==> src/rtl/branch_target_adder.sv <==
// Execute-stage branch-target adder: pc + (imm32 << IMM_SHIFT), registered with
// stall/flush control plus signed-overflow and word-misalignment flags.
module branch_target_adder #(
  parameter int unsigned WIDTH     = 32,
  parameter int unsigned IMM_SHIFT = 0
) (
  input  logic             clk,
  input  logic             rst_n,
  input  logic             en,
  input  logic             flush,
  input  logic             in_valid,
  input  logic [WIDTH-1:0] pc,
  input  logic [WIDTH-1:0] imm32,
  output logic [WIDTH-1:0] pcAddResult,
  output logic             out_valid,
  output logic             overflow,
  output logic             misaligned
);

  logic [WIDTH-1:0] off;
  logic [WIDTH-1:0] sum;
  logic             ovf;
  logic             mis;

  always_comb begin
    off = imm32 << IMM_SHIFT;
    sum = pc + off;
    // Overflow only when both operands share a sign and the result flips it.
    ovf = (pc[WIDTH-1] == off[WIDTH-1]) && (sum[WIDTH-1] != pc[WIDTH-1]);
    mis = (sum[1:0] != 2'b00);
  end

  always_ff @(posedge clk or negedge rst_n) begin
    if (!rst_n) begin
      pcAddResult <= '0;
      out_valid   <= 1'b0;
      overflow    <= 1'b0;
      misaligned  <= 1'b0;
    end else if (en) begin
      // Data still tracks sum on a flush so it stays observable; only validity is killed.
      pcAddResult <= sum;
      if (flush) begin
        out_valid  <= 1'b0;
        overflow   <= 1'b0;
        misaligned <= 1'b0;
      end else begin
        out_valid  <= in_valid;
        overflow   <= ovf & in_valid;
        misaligned <= mis & in_valid;
      end
    end
  end

endmodule

==> config.mk <==
export PLATFORM = asap7
export DESIGN_NAME = branch_target_adder
export DESIGN_NICKNAME = d
export VERILOG_FILES = /design/src/rtl/branch_target_adder.sv
export SDC_FILE = /design/constraint.sdc
export NUM_CORES = 1
export LEC_CHECK = 0
export BUFFER_PORTS_ARGS = -buffer_cell BUFx2_ASAP7_75t_R
export CORE_ASPECT_RATIO = 1.75
export CORE_UTILIZATION = 40
export CORNER = BC
export CTS_CLUSTER_DIAMETER = 15
export DETAILED_ROUTE_END_ITERATION = 8
export GPL_ROUTABILITY_DRIVEN = 0
export SLEW_MARGIN = 20
export SYNTH_ARGS = -nofsm -noshare
export SYNTH_HDL_FRONTEND = slang
export SYNTH_SLANG_ARGS = --single-unit
==> constraint.sdc <==
# times in ps, capacitances in fF
create_clock -name clk -period 219 [get_ports clk]
set_input_delay 10.95 -clock clk [delete_from_list [all_inputs] [get_ports clk]]
set_output_delay 10.95 -clock clk [all_outputs]
set_load 2 [all_outputs]
==> impl_metrics.xml, run 1 <==
<?xml version="1.0" encoding="UTF-8"?>
<metrics>
  <group name="run_status">
    <metric name="outcome" unit="">completed</metric>
  </group>
  <group name="worst_setup_path">
    <metric name="regToRegStartpoint" unit="">pcAddResult[28]</metric>
    <metric name="timing.critical_path.slowest_stage_cell" unit="">OR5x1_ASAP7_75t_R</metric>
    <metric name="cp_data_arrival_time" unit="ps">227</metric>
    <metric name="worstSetupPathType" unit="">primary input to flip-flop</metric>
    <metric name="rrSetupSlack" unit="ps">118</metric>
    <metric name="crit_chain" unit="">BUFx2 -&gt; AND2x2 -&gt; FAx1 -&gt; INVx1 -&gt; MAJx2 -&gt; OA211x2 -&gt; OA31x2 -&gt; OA211x2 -&gt; OR5x1 -&gt; OA211x2</metric>
    <metric name="worst-r2r-cell-count" unit="">3</metric>
    <metric name="cp_max_fo" unit="">3</metric>
    <metric name="worst-endpoint-required" unit="ps">257</metric>
    <metric name="rr_endpoint" unit="">pcAddResult[28]</metric>
    <metric name="start_kind" unit="">primary input</metric>
    <metric name="crit_path_max_incr_delay" unit="ps">33</metric>
    <metric name="end_kind" unit="">flip-flop</metric>
    <metric name="cpMostUsedCell" unit="">OA211x2_ASAP7_75t_R</metric>
  </group>
  <group name="die">
    <metric name="core_area" unit="sq um">147</metric>
    <metric name="floorplan.die.width" unit="um">11.3</metric>
    <metric name="placement_rows" unit="">59</metric>
    <metric name="fp.dieH" unit="um">18.3</metric>
    <metric name="area_enclosed_by_the_die_boundary" unit="sq um">206</metric>
    <metric name="pin_count" unit="">104</metric>
    <metric name="start_util" unit="">0.411</metric>
  </group>
  <group name="cts">
    <metric name="cts_htree_levels" unit="">2</metric>
    <metric name="post_cts_resized" unit="">0</metric>
    <metric name="clk_pin_slew" unit="ps">17</metric>
    <metric name="cts_sinks" unit="">35</metric>
    <metric name="post-cts-setup-buffers" unit="">0</metric>
    <metric name="tritoncts" unit="">built</metric>
    <metric name="insertion_delay" unit="ps">42</metric>
    <metric name="clock_tree.root_cell" unit="">BUFx4_ASAP7_75t_R</metric>
    <metric name="cts-root-to-sink-buffers" unit="">2</metric>
    <metric name="numCtsBuffers" unit="">5</metric>
  </group>
  <group name="timing">
    <metric name="finalSetupTns" unit="ps">0</metric>
    <metric name="fmax" unit="MHz">5270</metric>
    <metric name="hold_viol" unit="">0</metric>
    <metric name="final_setup_skew" unit="ps">0</metric>
    <metric name="timing.final.max_slew_violations" unit="">0</metric>
    <metric name="rsz0062_at_grt" unit="">no</metric>
    <metric name="report.final.setup_viol" unit="">0</metric>
    <metric name="timing.max_slew.rel_slack" unit="">0.577</metric>
    <metric name="fin_crit_sh" unit="">0.866</metric>
    <metric name="min_period" unit="ps">190</metric>
    <metric name="worst-slew-pin-transition" unit="ps">135</metric>
  </group>
  <group name="power">
    <metric name="cellPowerDensity" unit="nW/um^2">14100</metric>
    <metric name="cellLeakagePower" unit="nW">44.5</metric>
    <metric name="vdd_ir_drop_max" unit="mV">3.92</metric>
    <metric name="total_power" unit="mW">1.04</metric>
  </group>
  <group name="synth">
    <metric name="flip_flop_and_latch_count_after_synthesis" unit="">35</metric>
    <metric name="synthFlopType" unit="">DFFASRHQNx1_ASAP7_75t_R</metric>
    <metric name="post_synth_instance_area" unit="sq um">60.4</metric>
    <metric name="postSynthAreaPerCell" unit="sq um">0.126</metric>
    <metric name="ys_seq_area_frac" unit="">0.220</metric>
    <metric name="synth-async-reset-ratio" unit="">1.00</metric>
    <metric name="synth_cell_types" unit="">46</metric>
    <metric name="top_cell_type_by_total_area_after_synthesis" unit="">DFFASRHQNx1_ASAP7_75t_R</metric>
    <metric name="ys.warnings.count" unit="">1</metric>
    <metric name="synth_common_cells" unit="">61 x AND2x2_ASAP7_75t_R, 48 x AO21x1_ASAP7_75t_R, 46 x INVx1_ASAP7_75t_R</metric>
    <metric name="post_synth_inst_count" unit="">478</metric>
    <metric name="proportion_of_netlist_area_held_by_the_largest_area_contributor" unit="">0.220</metric>
    <metric name="synthMostInstantiatedCell" unit="">AND2x2_ASAP7_75t_R</metric>
    <metric name="synth.top_cells.by_area" unit="">DFFASRHQNx1_ASAP7_75t_R 22%, XOR2x2_ASAP7_75t_R 11%, AND2x2_ASAP7_75t_R 8.8%</metric>
  </group>
  <group name="route">
    <metric name="routed_wirelength" unit="um">1460</metric>
    <metric name="firstDrtPassIters" unit="">4</metric>
    <metric name="detail_route.drc_violations" unit="">0</metric>
    <metric name="drt.antenna.violating_nets" unit="">0</metric>
    <metric name="route.vias.total" unit="">4843</metric>
    <metric name="route.detailed.wl_per_inst" unit="um">1.96</metric>
    <metric name="detailed_route_vias_per_instance" unit="">6.52</metric>
    <metric name="detailedRoute.firstIterationViolations" unit="">115</metric>
  </group>
  <group name="finish">
    <metric name="layout-drive-gt1-share" unit="">0.538</metric>
    <metric name="finish.utilization" unit="">0.501</metric>
    <metric name="fillerInstances" unit="">862</metric>
    <metric name="antenna_cells_inserted" unit="">0</metric>
    <metric name="final_net_count" unit="">694</metric>
    <metric name="area_growth" unit="%">22.1</metric>
  </group>
  <group name="worst_hold_path">
    <metric name="hold-path-endpoint" unit="">out_valid</metric>
    <metric name="min_delay_path_depth" unit="">3</metric>
    <metric name="hold_class" unit="">primary input to flip-flop</metric>
    <metric name="hold_path.startpoint" unit="">in_valid</metric>
  </group>
  <group name="grt">
    <metric name="grt_start_max_net_pins" unit="">36</metric>
    <metric name="grt_pass1_vias" unit="">4737</metric>
    <metric name="overall_track_demand_over_capacity_in_global_routing" unit="">0.0863</metric>
    <metric name="grt_pass1_wl" unit="um">2270</metric>
    <metric name="overflow" unit="">0</metric>
  </group>
  <group name="placement">
    <metric name="port-buffer-count" unit="">103</metric>
    <metric name="place_hpwl" unit="um">1240</metric>
  </group>
  <group name="job">
    <metric name="maxCapViolCount" unit="">0</metric>
  </group>
</metrics>
[report_power, final]
part	leakage, nW	internal, mW	switching, mW
registers	4.21	0.268	0.0314
clock network	0.696	0.0970	0.0868
logic	39.6	0.293	0.262
total	44.5	0.658	0.380
[worst max-delay path, delay by kind of cell]
kind / cells / cell delay (ps)
compound gates: 4 / 97
simple gates: 2 / 49
fa+ha+maj: 2 / 45
buf+inv: 2 / 23
[area by class of cell]
type	count	area [sq um]	area share
well taps	118	3.44	0.0467
tie cells	35	1.53	0.0208
multi-input cells	382	43.7	0.592
inverters	47	2.07	0.0281
clock buffers	8	0.889	0.0121
flip-flops and latches	35	13.3	0.180
repair buffers	118	8.88	0.120
[layout by cell type (no fill, tap or decap), types with 10 or more instances in the layout]
master / Yosys / layout
XOR2x2_ASAP7_75t_R: 42 / 42
AND3x1_ASAP7_75t_R: 25 / 25
OR2x2_ASAP7_75t_R: 15 / 15
OA211x2_ASAP7_75t_R: 18 / 18
AOI211x1_ASAP7_75t_R: 10 / 10
OA21x2_ASAP7_75t_R: 25 / 25
BUFx2_ASAP7_75t_R: 6 / 109
DFFASRHQNx1_ASAP7_75t_R: 35 / 35
AO21x1_ASAP7_75t_R: 48 / 48
NAND2x1_ASAP7_75t_R: 29 / 29
AND2x2_ASAP7_75t_R: 61 / 61
INVx1_ASAP7_75t_R: 46 / 46
TIEHIx1_ASAP7_75t_R: 1 / 35
MAJx2_ASAP7_75t_R: 20 / 20
[through the flow]
| stage | cell area (sq um) | hold WS, ps | cells | worst slack, ps |
|---|---|---|---|---|
| after global placement | 72.6 | 36.1 | 731 | -10.7 |
| after detailed placement | 72.6 | 35.4 | 731 | -13.4 |
| final | 73.7 | 0.739 | 743 | 29.4 |
| after global routing | 73.7 | 2.35 | 743 | 26.0 |
| after CTS | 73.7 | 0.286 | 742 | 31.5 |
| after floorplan | 61.9 | -5.95 | 512 | 9.10 |
[cell families (layout without fill, tap and decap cells)]
| logic type | after synthesis | after routing | synth area share |
|---|---|---|---|
| simple gates | 170 | 170 | 0.260 |
| compound gates | 142 | 142 | 0.285 |
| buf+inv | 60 | 173 | 0.0570 |
| xor+xnor | 49 | 49 | 0.130 |
| flops | 35 | 35 | 0.220 |
| fa+ha+maj | 21 | 21 | 0.0468 |
| other cells | 1 | 35 | 0.000724 |
[flip-flops by register name (all words and copies together) (netlist names)]
signal       count
pcAddResult     32
overflow         1
misaligned       1
out_valid        1
[how the worst max path moves through the flow]
stage | to | from | cells past startpoint | slack [ps]
3_3_place_gp | pcAddResult[28] | pc[0] | 10 | -11
4_1_cts | pcAddResult[28] | pc[0] | 10 | 31
3_5_place_dp | pcAddResult[28] | pc[0] | 10 | -13
5_1_grt | pcAddResult[28] | pc[0] | 10 | 26
2_1_floorplan | pcAddResult[28] | pc[0] | 9 | 9
6_report | pcAddResult[28] | pc[0] | 10 | 29
[metal layers]
metal  global-route usage  routed length (um)  part of all wire
M3                  0.204                 839              0.58
M4                 0.0163                  81             0.056
M5                 0.0407                  88             0.060
M6                      0                   0                 0
M2                  0.152                 449              0.31
M7                      0                   0                 0
[timing repair]
action                                  in CTS  in global routing
hold buffers                                 3                  1
endpoints found under the setup margin       0                  0
endpoints found under the hold margin       36                  2
Note: power is estimated with default switching activity, not from simulation.
==> run 2, diff against run 1 <==
BUFFER_PORTS_ARGS = -buffer_cell BUFx4_ASAP7_75t_R   (was -buffer_cell BUFx2_ASAP7_75t_R)
GPL_ROUTABILITY_DRIVEN = default   (was 0)
PLACE_DENSITY = 0.74   (was default)
==> run 2 against run 1 <==
Die area unchanged. Via count up 0.91%. Global-route usage down 0.080 points. Worst hold slack better by 1.1 ps. Setup slack worse by 2.6 ps. Sequential power about the same. Cell count up 0.27%. Non-clock buffer count up 2. Largest power group unchanged.
==> impl_metrics.xml, run 2 (synthesis results as in run 1) <==
<?xml version="1.0" encoding="UTF-8"?>
<metrics>
  <group name="grt">
    <metric name="grt_start_max_net_pins" unit="">36</metric>
    <metric name="overflow" unit="">0</metric>
    <metric name="overall_track_demand_over_capacity_in_global_routing" unit="">0.0855</metric>
    <metric name="grt_pass1_wl" unit="um">2270</metric>
    <metric name="grt_pass1_vias" unit="">4763</metric>
  </group>
  <group name="placement">
    <metric name="port-buffer-count" unit="">103</metric>
    <metric name="dpl.cell_count" unit="">734</metric>
    <metric name="dpl_cell_area" unit="sq um">75.9</metric>
    <metric name="pre_cts_slack" unit="ps">-16.0</metric>
    <metric name="place_hpwl" unit="um">1230</metric>
    <metric name="gp_weighted_congestion" unit="">0.568</metric>
  </group>
  <group name="finish">
    <metric name="layout.cells.most_common" unit="">BUFx4_ASAP7_75t_R</metric>
    <metric name="registers.top_by_ff_count" unit="">pcAddResult</metric>
    <metric name="final_net_count" unit="">696</metric>
    <metric name="largest_register_ffs" unit="">32</metric>
    <metric name="layout-drive-gt1-share" unit="">0.539</metric>
    <metric name="antenna_cells_inserted" unit="">0</metric>
    <metric name="finish.utilization" unit="">0.524</metric>
    <metric name="most-common-layout-cells" unit="">108 x BUFx4_ASAP7_75t_R, 61 x AND2x2_ASAP7_75t_R, 48 x AO21x1_ASAP7_75t_R</metric>
    <metric name="final_area" unit="sq um">77.0</metric>
    <metric name="area_growth" unit="%">27.5</metric>
    <metric name="fillerInstances" unit="">807</metric>
    <metric name="final_standard_cell_count_with_taps_included_and_fillers_excluded" unit="">745</metric>
  </group>
  <group name="route">
    <metric name="detail_route.drc_violations" unit="">0</metric>
    <metric name="route.detailed.wl_per_inst" unit="um">1.93</metric>
    <metric name="wl_m2" unit="um">444</metric>
    <metric name="drt.antenna.violating_nets" unit="">0</metric>
    <metric name="firstDrtPassIters" unit="">4</metric>
    <metric name="routed_wirelength" unit="um">1440</metric>
    <metric name="dr_wl_m4" unit="um">108</metric>
    <metric name="detailedRoute.firstIterationViolations" unit="">94</metric>
    <metric name="route.vias.total" unit="">4887</metric>
    <metric name="m3_length" unit="um">836</metric>
    <metric name="detailed_route_vias_per_instance" unit="">6.56</metric>
  </group>
  <group name="die">
    <metric name="start_util" unit="">0.411</metric>
    <metric name="core_area" unit="sq um">147</metric>
    <metric name="pin_count" unit="">104</metric>
    <metric name="area_enclosed_by_the_die_boundary" unit="sq um">206</metric>
    <metric name="fp.dieH" unit="um">18.3</metric>
    <metric name="placement_rows" unit="">59</metric>
    <metric name="floorplan.die.width" unit="um">11.3</metric>
  </group>
  <group name="cts">
    <metric name="cts_sinks" unit="">35</metric>
    <metric name="tritoncts" unit="">built</metric>
    <metric name="post-cts-setup-buffers" unit="">0</metric>
    <metric name="clock_tree.root_cell" unit="">BUFx4_ASAP7_75t_R</metric>
    <metric name="numCtsBuffers" unit="">5</metric>
    <metric name="cts-root-to-sink-buffers" unit="">2</metric>
    <metric name="insertion_delay" unit="ps">42</metric>
    <metric name="cts_htree_levels" unit="">2</metric>
    <metric name="clk_pin_slew" unit="ps">17</metric>
  </group>
  <group name="worst_setup_path">
    <metric name="timing.critical_path.slowest_stage_cell" unit="">OR5x1_ASAP7_75t_R</metric>
    <metric name="cpMostUsedCell" unit="">OA211x2_ASAP7_75t_R</metric>
    <metric name="start_kind" unit="">primary input</metric>
    <metric name="cp_max_fo" unit="">3</metric>
    <metric name="rr_endpoint" unit="">pcAddResult[30]</metric>
    <metric name="regToRegStartpoint" unit="">pcAddResult[30]</metric>
    <metric name="worst-endpoint-required" unit="ps">256</metric>
    <metric name="worstSetupPathType" unit="">primary input to flip-flop</metric>
    <metric name="critPathBufInv" unit="">2</metric>
    <metric name="cpLargestDelayFamily" unit="">compound AO/OA/AOI/OAI gates</metric>
    <metric name="crit_path_max_incr_delay" unit="ps">32</metric>
    <metric name="cp_data_arrival_time" unit="ps">230</metric>
    <metric name="worstSetupPathDepth" unit="">10</metric>
    <metric name="worst-r2r-cell-count" unit="">3</metric>
    <metric name="crit_chain" unit="">BUFx4 -&gt; AND2x2 -&gt; FAx1 -&gt; INVx1 -&gt; MAJx2 -&gt; OA211x2 -&gt; OA31x2 -&gt; OA211x2 -&gt; OR5x1 -&gt; OA211x2</metric>
    <metric name="rrSetupSlack" unit="ps">119</metric>
    <metric name="end_kind" unit="">flip-flop</metric>
  </group>
  <group name="worst_hold_path">
    <metric name="hold-path-endpoint" unit="">overflow</metric>
    <metric name="hold_class" unit="">primary input to flip-flop</metric>
    <metric name="min_delay_path_depth" unit="">4</metric>
    <metric name="hold_path.startpoint" unit="">pc[31]</metric>
  </group>
  <group name="timing">
    <metric name="rsz0062_at_grt" unit="">no</metric>
    <metric name="min_period" unit="ps">192</metric>
    <metric name="finalSetupTns" unit="ps">0</metric>
    <metric name="timing.max_slew.rel_slack" unit="">0.604</metric>
    <metric name="fin_crit_sh" unit="">0.877</metric>
    <metric name="layout_setup_ws" unit="ps">26.8</metric>
    <metric name="fmax" unit="MHz">5200</metric>
    <metric name="worst-slew-pin-transition" unit="ps">127</metric>
    <metric name="hold_viol" unit="">0</metric>
    <metric name="worst_hold_slack_across_all_endpoints" unit="ps">1.79</metric>
    <metric name="report.final.setup_viol" unit="">0</metric>
    <metric name="timing.final.max_slew_violations" unit="">0</metric>
    <metric name="final_setup_skew" unit="ps">0</metric>
  </group>
  <group name="job">
    <metric name="maxCapViolCount" unit="">0</metric>
  </group>
  <group name="run_status">
    <metric name="outcome" unit="">completed</metric>
  </group>
  <group name="power">
    <metric name="total_power" unit="mW">1.09</metric>
    <metric name="cellPowerDensity" unit="nW/um^2">14200</metric>
    <metric name="cellLeakagePower" unit="nW">48.3</metric>
    <metric name="vdd_ir_drop_max" unit="mV">4.01</metric>
  </group>
</metrics>
## run 2: cell types whose count changed in the layout (fill, tap and decap cells not counted), sizes merged
cell	change
BUF	+2
## run 2: final cells by class
class	count	area, sq um	share of cell area
multi-input combinational	382	43.7	0.567
sequential	35	13.3	0.172
timing repair buffer	120	12.1	0.157
tap	118	3.44	0.0447
inverter	47	2.07	0.0269
tie	35	1.53	0.0199
clock buffer	8	0.933	0.0121
## run 2: layer usage
metal  track usage  up-vias  part of all wire
M7               0        -                 0
M6               0        0                 0
M5          0.0269        0             0.036
M4          0.0199       58             0.075
M3           0.205      237              0.58
M2           0.156     2654              0.31
M1               -     1938                 -
## run 2: power by group
group | switching, mW | internal (mW)
sequential | 0.0322 | 0.268
combinational | 0.264 | 0.340
clock | 0.0875 | 0.101
total | 0.383 | 0.709
## run 2: worst max-delay path by stage
stage / start / to
after global placement: pc[0] / pcAddResult[28]
after CTS: pc[0] / pcAddResult[28]
final: pc[0] / pcAddResult[28]
after floorplan: pc[0] / pcAddResult[28]
after global routing: pc[0] / pcAddResult[28]
after detailed placement: pc[0] / pcAddResult[28]
## run 2: worst min-delay path: cells and delay by family
kind            cells  cell delay, ps
simple gates        1              10
buf+inv             2              20
compound gates      1              16
## run 2: timing repair
action / in CTS / in global routing
hold buffers: 3 / 0
gates resized for setup: 0 / 0
hold endpoints to repair: 41 / 0
